File: config.mk
export PLATFORM = ihp-sg13g2
export DESIGN_NAME = pipe_reg_chain
export DESIGN_NICKNAME = d
export VERILOG_FILES = /design/src/rtl/pipe_pkg.sv /design/src/rtl/pipe_stage.sv /design/src/rtl/pipe_reg_chain.sv
export SDC_FILE = /design/constraint.sdc
export NUM_CORES = 1
export LEC_CHECK = 0
export ABC_AREA = 1
export BUFFER_PORTS_ARGS = -buffer_cell sg13g2_buf_2
export CORE_MARGIN = 20
export CORE_UTILIZATION = 50
export DETAILED_ROUTE_END_ITERATION = 6
export PLACE_DENSITY_LB_ADDON = 0.3
export SLEW_MARGIN = 30
export SYNTH_ARGS = -nofsm -noshare
export SYNTH_HDL_FRONTEND = slang
export SYNTH_SLANG_ARGS = --single-unit
File: constraint.sdc
create_clock -name clk -period 1.1 [get_ports clk]
set_input_delay 0.22 -clock clk [delete_from_list [all_inputs] [get_ports clk]]
set_output_delay 0.22 -clock clk [all_outputs]
set_load 0.005 [all_outputs]
File: src/rtl/pipe_pkg.sv
// Shared constants and helpers for the pipe_reg_chain pipeline register family.
package pipe_pkg;

  localparam int unsigned PIPE_RESET_VAL = 0;

  // Width needed to count 0..depth valid stages.
  function automatic int unsigned occ_width(input int unsigned depth);
    return $clog2(depth + 1);
  endfunction

endpackage

File: src/rtl/pipe_stage.sv
// One data/valid register pair of the pipeline; loads from upstream when advanced.
module pipe_stage
  import pipe_pkg::*;
#(
  parameter int unsigned      WIDTH     = 8,
  parameter logic [WIDTH-1:0] RESET_VAL = WIDTH'(PIPE_RESET_VAL)
) (
  input  logic             clk,
  input  logic             reset_n,
  input  logic             flush,
  input  logic             adv,
  input  logic             up_valid,
  input  logic [WIDTH-1:0] up_data,
  output logic             v_next,
  output logic             v,
  output logic [WIDTH-1:0] d
);

  assign v_next = flush ? 1'b0 : (adv ? up_valid : v);

  // Bubbles do not load data, so a collapsing stage keeps its old word and saves toggles.
  always_ff @(posedge clk or negedge reset_n) begin
    if (!reset_n) begin
      v <= 1'b0;
      d <= RESET_VAL;
    end else begin
      v <= v_next;
      if (flush)
        d <= RESET_VAL;
      else if (adv && up_valid)
        d <= up_data;
    end
  end

endmodule

File: src/rtl/pipe_reg_chain.sv
// DEPTH-stage valid/ready pipeline register with bubble collapse, flush and occupancy count.
module pipe_reg_chain
  import pipe_pkg::*;
#(
  parameter int unsigned      WIDTH     = 8,
  parameter int unsigned      DEPTH     = 3,
  parameter logic [WIDTH-1:0] RESET_VAL = WIDTH'(PIPE_RESET_VAL)
) (
  input  logic                          clk,
  input  logic                          reset_n,
  input  logic                          flush,
  input  logic                          in_valid,
  input  logic [WIDTH-1:0]              in_data,
  output logic                          in_ready,
  output logic                          out_valid,
  output logic [WIDTH-1:0]              out_data,
  input  logic                          out_ready,
  output logic [occ_width(DEPTH)-1:0]   occupancy
);

  localparam int unsigned OCC_W = occ_width(DEPTH);

  logic [DEPTH-1:0] v;
  logic [DEPTH-1:0] v_next;
  logic [DEPTH-1:0] adv;
  logic [DEPTH-1:0] up_valid;
  logic [WIDTH-1:0] up_data [DEPTH];
  logic [WIDTH-1:0] d       [DEPTH];
  logic [OCC_W-1:0] occ_next;

  for (genvar i = 0; i < DEPTH; i++) begin : g_stage
    // Unrolled form of adv[i] = !v[i] | adv[i+1]: a stage advances unless it and every later stage are full and stalled.
    assign adv[i] = out_ready || !(&v[DEPTH-1:i]);

    if (i == 0) begin : g_head
      assign up_valid[i] = in_valid & in_ready;
      assign up_data[i]  = in_data;
    end else begin : g_body
      assign up_valid[i] = v[i-1];
      assign up_data[i]  = d[i-1];
    end

    pipe_stage #(
      .WIDTH     (WIDTH),
      .RESET_VAL (RESET_VAL)
    ) u_stage (
      .clk      (clk),
      .reset_n  (reset_n),
      .flush    (flush),
      .adv      (adv[i]),
      .up_valid (up_valid[i]),
      .up_data  (up_data[i]),
      .v_next   (v_next[i]),
      .v        (v[i]),
      .d        (d[i])
    );
  end

  assign in_ready  = adv[0] & ~flush;
  assign out_valid = v[DEPTH-1];
  assign out_data  = d[DEPTH-1];

  always_comb begin
    occ_next = '0;
    for (int unsigned i = 0; i < DEPTH; i++)
      occ_next = occ_next + OCC_W'(v_next[i]);
  end

  always_ff @(posedge clk or negedge reset_n) begin
    if (!reset_n)
      occupancy <= '0;
    else
      occupancy <= occ_next;
  end

endmodule

==> results.json, run 1 <==
{
  "status": "finished clean",
  "leakagePower_nw": 116.5,
  "tightest_slew_ns": 0.3414,
  "grt_pass1_vias": 1055,
  "start_util_pct": 53.65,
  "core_area_sq_um": 4380,
  "area_delta_synth_final_pct": 14.05,
  "drtIter0Drc": 36,
  "seq_area_frac_synth_pct": 60.46,
  "design_power_total_mw": 1.984,
  "maxSlewHeadroom_pct": 86.38,
  "comb_power_share_pct": 5.7,
  "path_cells": "inv_2 > nor2_2 > nand3_1 > inv_2 > nor2_2 > buf_2",
  "fin_crit_sh_pct": 95.39,
  "grt_start_max_net_pins": 9,
  "antenna_left": 0,
  "syn_nets": 160,
  "setup_violations": 0,
  "die_height_um": 108.6,
  "nWellTaps": 0,
  "grt_usage_pct": 4.368,
  "min_path_type": "in2reg",
  "cp_num_cells": 6,
  "synthSimpleGateAreaFrac_pct": 16.45,
  "grt_pass1_wl_mm": 5.788,
  "pwr-share-clk_pct": 19.9,
  "gp_congestion": 0.5145,
  "hold_end": "g_stage[0].u_stage.v",
  "fin_util_pct": 61.18,
  "antenna_found_initial": 0,
  "insertedDiodeCount": 0,
  "clk_pin_slew_ns": 0.05,
  "cts_buffers": 9,
  "post-route-drc-count": 0,
  "min-delay-start": "flush",
  "powerDensity_nw_per_um2": 740.4,
  "hold_ws_ns": 0.1517,
  "instances_no_fill": 184,
  "clkLatencyLatePin_ns": 0.22,
  "cpLargestDelayFamily": "simple AND/OR/NAND/NOR gates",
  "worst-path-buf-inv": 3,
  "dr_total_vias": 962,
  "gr-total-overflow": 0,
  "drv_fanout": 0,
  "reg2reg_depth": 7,
  "critPathCaptureType": "primary output",
  "crit_path_start_kind": "flop",
  "die-width_um": 108.6,
  "power.internal_mw": 1.678,
  "place_hpwl_mm": 2.716,
  "dp.cells": 170,
  "max_freq_ghz": 0.9531,
  "reg2reg_from": "g_stage[2].u_stage.v",
  "p_seq_share_pct": 74.5,
  "ff2ff_setup_slack_ns": 0.11,
  "rsz0062_at_grt": "true",
  "synth_mux_area_share_pct": 0,
  "synth_cell_types": 13,
  "skew_ns": 0.006409,
  "nets": 196,
  "yosysWarnings": 1,
  "routedWlPerCell_um": 18.65,
  "drive_gt1_share_pct": 23.37,
  "synth_comb_area_leader": "simple AND/OR/NAND/NOR gates",
  "cpPeakStageDelay_ns": 0.20,
  "drtPass1Iterations": 4,
  "timing.rr.end": "g_stage[1].u_stage.d[3]",
  "h-tree-depth": 3,
  "synthXorXnorAreaFrac_pct": 0,
  "postCtsHoldBufs": 0,
  "cts_tree": "built",
  "rows": 17,
  "worstPathRequired_ns": 0.88,
  "arrival_ns": 0.83,
  "synth_area_per_cell_sq_um": 15.98,
  "worstPathMaxFanout": 3,
  "drv_slew": 0,
  "hold_viol": 0,
  "portBuffers": 24,
  "ys_ff_latch": 29,
  "clock-sinks": 29,
  "netlist_area_sq_um": 2350,
  "hold_depth": 2,
  "clockRootBuffer": "buf_2",
  "swShare_pct": 15.45,
  "die_area_sq_um": 11780,
  "mostFrequentLayoutCell": "buf_2",
  "synth_cells": 147,
  "synth_compound_area_share_pct": 10.81,
  "most-common-layout-cells": "36 x buf_2, 32 x inv_1, 28 x dfrbpq_1",
  "vdd_drop_max_mv": 3.585,
  "viasPerCell": 5.228,
  "crit_type": "reg2out",
  "min_period_ns": 1.049,
  "clock_path_buffers": 2,
  "wirelength_mm": 3.432,
  "switchingPower_mw": 0.3066,
  "pin_count": 25,
  "slowest_stage": "dfrbpq_2",
  "cap_violations": 0
}
## power groups by stage
stage	registers, mW	clock network (mW)	logic [mW]
6_report	1.48	0.394	0.112
4_1_cts	1.48	0.409	0.113
3_3_place_gp	1.50	0	0.109
3_5_place_dp	1.50	0	0.112
2_1_floorplan	1.50	0	0.0567
5_1_grt	1.48	0.451	0.127
## cells in the mapped netlist, drive strengths merged
library cell  number  area share (%)
nand2             13             4.0
nor2               4             1.5
nand4              1            0.46
dfrbpq            29              60
nand3             27              10
a21oi              2            0.77
inv               32             8.1
buf               13             4.2
o21ai             26              10
## registers in the layout (all words and copies together), names as in the netlist
register           flops
g_stage.u_stage.v      3
occupancy              2
g_stage.u_stage.d     24
## per-layer routing
metal / vias to the layer above / GRT usage (%) / part of all wire [%] / wire [um]
Metal4: 0 / 0 / 1.0 / 35
Metal2: 399 / 10.60 / 53 / 1822
Metal3: 8 / 7.288 / 46 / 1574
Metal1: 555 / - / - / -
Metal5: - / 0 / 0 / 0
## final cells by class
type                    instances  area [sq um]
fillers                       247          1700
flip-flops and latches         29          1422
multi-input cells              73         644.1
repair buffers                 38         324.8
inverters                      32         190.5
clock buffers                   9         81.65
clock inverters                 3         16.33
## stage by stage
stage | TNS (ns) | cell area (sq um) | setup WS (ns)
2_1_floorplan | 0 | 2350 | 0.2368
3_3_place_gp | 0 | 2562 | 0.09353
3_5_place_dp | 0 | 2562 | 0.04578
4_1_cts | 0 | 2667 | 0.03271
5_1_grt | -0.01545 | 2680 | -0.01545
6_report | 0 | 2680 | 0.05074
## how the worst max path moves through the flow
stage	start	to	slack [ns]
final	g_stage[2].u_stage.v	in_ready	0.05
after global routing	g_stage[2].u_stage.v	in_ready	-0.02
after CTS	g_stage[2].u_stage.v	in_ready	0.03
after detailed placement	out_ready	g_stage[0].u_stage.d[5]	0.05
after global placement	out_ready	g_stage[0].u_stage.d[5]	0.09
after floorplan	out_ready	g_stage[0].u_stage.d[0]	0.24
## cell families after synthesis
kind of cell | count (synthesis)
flops | 29
simple gates | 45
compound gates | 28
buf+inv | 45
## what timing repair did
item                                    4_1_cts  5_1_grt
setup buffers                                 1        1
endpoints found under the setup margin        1        1
resized for setup                             0        2
pin swaps                                     0        1
Note: power is estimated with default switching activity, not from simulation.
==> inputs of run 2 (changes only) <==
--- a/config.mk
+++ b/config.mk
@@ -6,12 +6,12 @@
 export NUM_CORES = 1
 export LEC_CHECK = 0
 export ABC_AREA = 1
-export BUFFER_PORTS_ARGS = -buffer_cell sg13g2_buf_2
+export BUFFER_PORTS_ARGS = -buffer_cell sg13g2_buf_1
 export CORE_MARGIN = 20
 export CORE_UTILIZATION = 50
 export DETAILED_ROUTE_END_ITERATION = 6
 export PLACE_DENSITY_LB_ADDON = 0.3
-export SLEW_MARGIN = 30
+export SLEW_MARGIN = 20
 export SYNTH_ARGS = -nofsm -noshare
 export SYNTH_HDL_FRONTEND = slang
 export SYNTH_SLANG_ARGS = --single-unit
==> run 2 against run 1 <==
Against the previous run:
- wire length down 3.5%
- sequential cell count unchanged
- clock-buffer cell count unchanged
- critical path depth unchanged
- critical path type unchanged
- largest power group unchanged
- non-clock buffer count up 1
==> results.json, run 2 (synthesis results as in run 1) <==
{
  "status": "finished clean",
  "portBuffers": 24,
  "regMostFlops": "g_stage.u_stage.d",
  "largestRegisters": "g_stage.u_stage.d x24, g_stage.u_stage.v x3, occupancy x2",
  "place_hpwl_mm": 2.639,
  "grt_util_metal4_pct": 0,
  "nWellTaps": 0,
  "grt_usage_pct": 4.351,
  "powerDensity_nw_per_um2": 748.0,
  "vdd_drop_max_mv": 5.718,
  "nets": 197,
  "die-width_um": 108.6,
  "die_area_sq_um": 11780,
  "pwr-share-clk_pct": 20.0,
  "antenna_found_initial": 0,
  "cts_buffers": 9,
  "h-tree-depth": 3,
  "p_seq_share_pct": 74.8,
  "clockRootBuffer": "buf_2",
  "grt_busiest_layer": "Metal2",
  "drv_fanout": 0,
  "post-route-drc-count": 0,
  "clock_path_buffers": 2,
  "cpPeakStageDelay_ns": 0.20,
  "insertedDiodeCount": 0,
  "core_area_sq_um": 4380,
  "tns_ns": 0,
  "largest_reg_flops": 24,
  "mostFrequentLayoutCell": "buf_1",
  "start_util_pct": 53.65,
  "wirelength_mm": 3.311,
  "grt_pass1_wl_mm": 5.623,
  "skew_ns": 0.007705,
  "pin_count": 25,
  "min_path_type": "in2reg",
  "fillCellCount": 257,
  "cap_violations": 0,
  "grt_pass1_vias": 960,
  "rsz0062_at_grt": "false",
  "crit_path_start_kind": "flop",
  "most-common-layout-cells": "38 x buf_1, 32 x inv_1, 28 x dfrbpq_1",
  "routedWlPerCell_um": 17.90,
  "setup_violations": 0,
  "antenna_left": 0,
  "clk_pin_slew_ns": 0.05,
  "worstPathRequired_ns": 0.88,
  "hold_viol": 0,
  "drv_slew": 0,
  "worstPathMaxFanout": 3,
  "use_metal3_pct": 7.288,
  "switchingPower_mw": 0.3050,
  "viasPerCell": 5.086,
  "rows": 17,
  "power.internal_mw": 1.670,
  "drtPass1Iterations": 3,
  "grt_start_max_net_pins": 9,
  "grt_use_metal2_pct": 10.52,
  "drtIter0Drc": 29,
  "swShare_pct": 15.45,
  "min_period_ns": 1.008,
  "clock-sinks": 29,
  "drive_gt1_share_pct": 9.189,
  "dr_total_vias": 941,
  "cts_tree": "built",
  "path_cells": "inv_2 > nor2_2 > nand3_1 > inv_2 > nor2_2 > buf_2",
  "final_area_sq_um": 2640,
  "arrival_ns": 0.79,
  "max_freq_ghz": 0.9917,
  "die_height_um": 108.6,
  "fin_crit_sh_pct": 91.67,
  "tightest_slew_ns": 0.3328,
  "crit_type": "reg2out",
  "critPathCaptureType": "primary output",
  "place_area_sq_um": 2513,
  "comb_power_share_pct": 5.2,
  "gp_congestion": 0.5138,
  "area_delta_synth_final_pct": 12.36,
  "gr-total-overflow": 0,
  "maxSlewHeadroom_pct": 86.73,
  "clkLatencyLatePin_ns": 0.22,
  "leakagePower_nw": 114.6,
  "slowest_stage": "dfrbpq_2"
}
-- run 2: what timing repair did --
action,CTS,global route
resized for setup,0,3
hold buffers,0,0
setup buffers,1,2
endpoints found under the setup margin,1,1
pin swaps,0,1
-- run 2: per-stage QoR --
step | setup slack [ns] | hold slack, ns | cells | power [mW] | util, %
2_1_floorplan | 0.2368 | 0.2723 | 147 | 1.552 | -
3_3_place_gp | 0.07834 | 0.2825 | 170 | 1.597 | 57.37
5_1_grt | 0.0007685 | 0.1366 | 185 | 2.048 | 60.27
4_1_cts | 0.02598 | 0.1404 | 183 | 1.994 | 59.78
6_report | 0.09162 | 0.1584 | 185 | 1.975 | 60.27
3_5_place_dp | 0.03355 | 0.2837 | 170 | 1.600 | 57.37
-- run 2: routing by layer --
metal   part of all wire, %  up-vias  wire (um)
Metal1                    -      560          -
Metal2                   53      373       1770
Metal3                   46        8       1511
Metal4                 0.88        0         29
Metal5                    0        -          0
-- run 2: area by class of cell --
class / count / area, sq um / area share (%)
clock inverters: 3 / 16.33 / 0.6186
multi-input cells: 73 / 644.1 / 24.40
flip-flops and latches: 29 / 1422 / 53.88
repair buffers: 39 / 284.9 / 10.79
clock buffers: 9 / 81.65 / 3.093
inverters: 32 / 190.5 / 7.217
-- run 2: critical path: cells and delay by family, from the launching register on --
kind / cells / cell delay (ns)
DFF: 1 / 0.20
buffers and inverters: 3 / 0.16
and+or+nand+nor: 3 / 0.21
-- run 2: power by group through the flow --
| stage | registers, mW | logic [mW] | clock network (mW) |
|---|---|---|---|
| after global routing | 1.48 | 0.118 | 0.454 |
| final | 1.48 | 0.103 | 0.395 |
| after floorplan | 1.50 | 0.0567 | 0 |
| after CTS | 1.48 | 0.104 | 0.413 |
| after global placement | 1.50 | 0.101 | 0 |
| after detailed placement | 1.50 | 0.103 | 0 |
-- run 2: worst paths after layout --
kind	cells past startpoint	startpoint	slack, ns	to
worst min register to register	2	g_stage[0].u_stage.d[0]	0.29	g_stage[1].u_stage.d[0]
worst min-delay path	3	in_data[2]	0.16	g_stage[0].u_stage.d[2]
worst max-delay path	6	g_stage[2].u_stage.v	0.09	in_ready
max in group asynchronous	2	reset_n	0.60	g_stage[0].u_stage.d[0]
min in group asynchronous	2	reset_n	0.44	g_stage[1].u_stage.d[7]
worst max register to register	7	g_stage[2].u_stage.v	0.10	g_stage[0].u_stage.d[1]
==> inputs of run 3 (changes only) <==
--- a/config.mk
+++ b/config.mk
@@ -11,6 +11,7 @@
 export CORE_UTILIZATION = 50
 export DETAILED_ROUTE_END_ITERATION = 6
 export PLACE_DENSITY_LB_ADDON = 0.3
+export SETUP_SLACK_MARGIN = 0.15
 export SLEW_MARGIN = 20
 export SYNTH_ARGS = -nofsm -noshare
 export SYNTH_HDL_FRONTEND = slang
==> run 3 against run 2 <==
Against the previous run:
- highest routed layer unchanged
- final area is 3.6% higher
- sequential power hardly changed
- first-iteration DRC count is 3.4% higher
- largest cell class unchanged
- non-clock buffer count is 9 higher
- sequential cell count unchanged
==> results.json, run 3 (synthesis results as in run 1) <==
{
  "h-tree-depth": 3,
  "area_delta_synth_final_pct": 16.37,
  "multiInputGateArea_sq_um": 655.0,
  "gp_congestion": 0.5138,
  "critPathCaptureType": "primary output",
  "dr_total_vias": 980,
  "routedWlPerCell_um": 18.53,
  "grt_pass1_wl_mm": 5.760,
  "timing.rr.end": "occupancy[0]",
  "clock_path_buffers": 2,
  "grt_usage_pct": 4.438,
  "cts_tree": "built",
  "hold_depth": 3,
  "drive_gt1_share_pct": 13.92,
  "drv_slew": 0,
  "max_freq_ghz": 1.009,
  "instances_no_fill": 194,
  "hold_end": "g_stage[0].u_stage.d[2]",
  "setup_violations": 0,
  "clk_pin_slew_ns": 0.05,
  "clkLatencyLatePin_ns": 0.22,
  "grt_start_max_net_pins": 9,
  "min_path_type": "in2reg",
  "drv_fanout": 0,
  "path_cells": "inv_2 > nor2_2 > nand3_1 > inv_2 > nor2_2 > buf_2",
  "mostFrequentLayoutCell": "buf_1",
  "drtIter0Drc": 30,
  "drtPass1Iterations": 3,
  "antenna_found_initial": 0,
  "nWellTaps": 0,
  "fillCellCount": 250,
  "dp.cells": 170,
  "viasPerCell": 5.052,
  "grt_pass1_vias": 982,
  "clock-sinks": 29,
  "min-delay-start": "in_data[2]",
  "cpLargestDelayFamily": "flip-flops",
  "leakagePower_nw": 110.6,
  "reg2reg_from": "g_stage[2].u_stage.v",
  "metal4_length_um": 39,
  "cts_buffers": 9,
  "rows": 17,
  "cap_violations": 0,
  "insertedDiodeCount": 0,
  "status": "finished clean",
  "seqCellArea_sq_um": 1422,
  "arrival_ns": 0.77,
  "wirelength_mm": 3.595,
  "gr-total-overflow": 0,
  "nets": 206,
  "hold_viol": 0,
  "die-width_um": 108.6,
  "vdd_drop_max_mv": 5.993,
  "place_hpwl_mm": 2.639,
  "pin_count": 25,
  "ff2ff_setup_slack_ns": 0.13,
  "portBuffers": 24,
  "min_period_ns": 0.9914,
  "cpPeakStageDelay_ns": 0.20,
  "antenna_left": 0,
  "regMostFlops": "g_stage.u_stage.d",
  "skew_ns": 0.008443,
  "reg2reg_depth": 10,
  "slowest_stage": "dfrbpq_2",
  "fin_crit_sh_pct": 90.13,
  "die_area_sq_um": 11780,
  "die_height_um": 108.6,
  "metal2_length_mm": 2.021,
  "tns_ns": 0,
  "most-common-layout-cells": "41 x buf_1, 31 x inv_1, 28 x dfrbpq_1",
  "rsz0062_at_grt": "true",
  "core_area_sq_um": 4380,
  "largestRegisters": "g_stage.u_stage.d x24, g_stage.u_stage.v x3, occupancy x2",
  "post-route-drc-count": 0,
  "worst-path-buf-inv": 3,
  "start_util_pct": 53.65,
  "powerDensity_nw_per_um2": 727.2,
  "worstPathMaxFanout": 2,
  "crit_type": "reg2out",
  "tightest_slew_ns": 0.2068,
  "clockRootBuffer": "buf_2",
  "dr_wl_metal3_mm": 1.534,
  "crit_path_start_kind": "flop",
  "largest_reg_flops": 24,
  "worstPathRequired_ns": 0.88,
  "maxSlewHeadroom_pct": 91.75
}
## run 3: changes by cell type in the layout (fill, tap and decap cells not counted), moves of 3 or more
cell | before | now
nand2_2 | 0 | 3
buf_1 | 38 | 41
nand2_1 | 13 | 10
buf_2 | 10 | 15
## run 3: worst max path at each step
| stage | endpoint | cells past startpoint | startpoint | slack (ns) |
|---|---|---|---|---|
| finish | in_ready | 6 | g_stage[2].u_stage.v | 0.11 |
| global placement | g_stage[0].u_stage.d[0] | 6 | out_ready | 0.08 |
| detailed placement | g_stage[0].u_stage.d[1] | 6 | out_ready | 0.03 |
| CTS | in_ready | 6 | g_stage[2].u_stage.v | 0.08 |
| global route | in_ready | 6 | g_stage[2].u_stage.v | 0.02 |
| floorplan | g_stage[0].u_stage.d[0] | 5 | out_ready | 0.24 |
## run 3: routing by layer
layer / GRT usage, % / vias to the layer above / share of wire [%]
Metal5: 0 / - / 0
Metal4: 0 / 0 / 1.1
Metal3: 7.378 / 6 / 43
Metal2: 10.80 / 395 / 56
Metal1: - / 579 / -
## run 3: area by class of cell
class | count | share of cell area [%]
Sequential cell | 29 | 52.02
Multi-Input combinational cell | 73 | 23.95
Timing Repair Buffer | 48 | 13.40
Inverter | 32 | 7.034
Clock buffer | 9 | 2.986
Clock inverter | 3 | 0.5972
## run 3: through the flow
| step | power, mW | instance area (sq um) | setup slack [ns] | hold WS [ns] | util [%] |
|---|---|---|---|---|---|
| floorplan | 1.552 | 2350 | 0.2368 | 0.2723 | - |
| global placement | 1.597 | 2513 | 0.07834 | 0.2825 | 57.37 |
| detailed placement | 1.600 | 2513 | 0.03355 | 0.2837 | 57.37 |
| CTS | 1.998 | 2669 | 0.08397 | 0.1401 | 60.94 |
| global route | 2.061 | 2734 | 0.01965 | 0.1364 | 62.43 |
| finish | 1.988 | 2734 | 0.1086 | 0.1561 | 62.43 |
## run 3: what timing repair did
item / 4_1_cts / 5_1_grt
pin swaps: 2 / 3
gates resized for setup: 3 / 9
hold buffers: 0 / 0
setup endpoints to repair: 8 / 25
setup buffers: 6 / 6
cloned: 0 / 0
endpoints found under the hold margin: 0 / 0
## run 3: worst reg2reg max path: cells and delay by family, from the launching register on
| family | cells | stage delay, ns |
|---|---|---|
| and+or+nand+nor | 7 | 0.46 |
| buffers and inverters | 3 | 0.21 |
| DFF | 1 | 0.20 |
## run 3: power breakdown
part / switching, mW / internal (mW)
sequential: 0.0108 / 1.47
clock: 0.227 / 0.168
combinational: 0.0727 / 0.0429
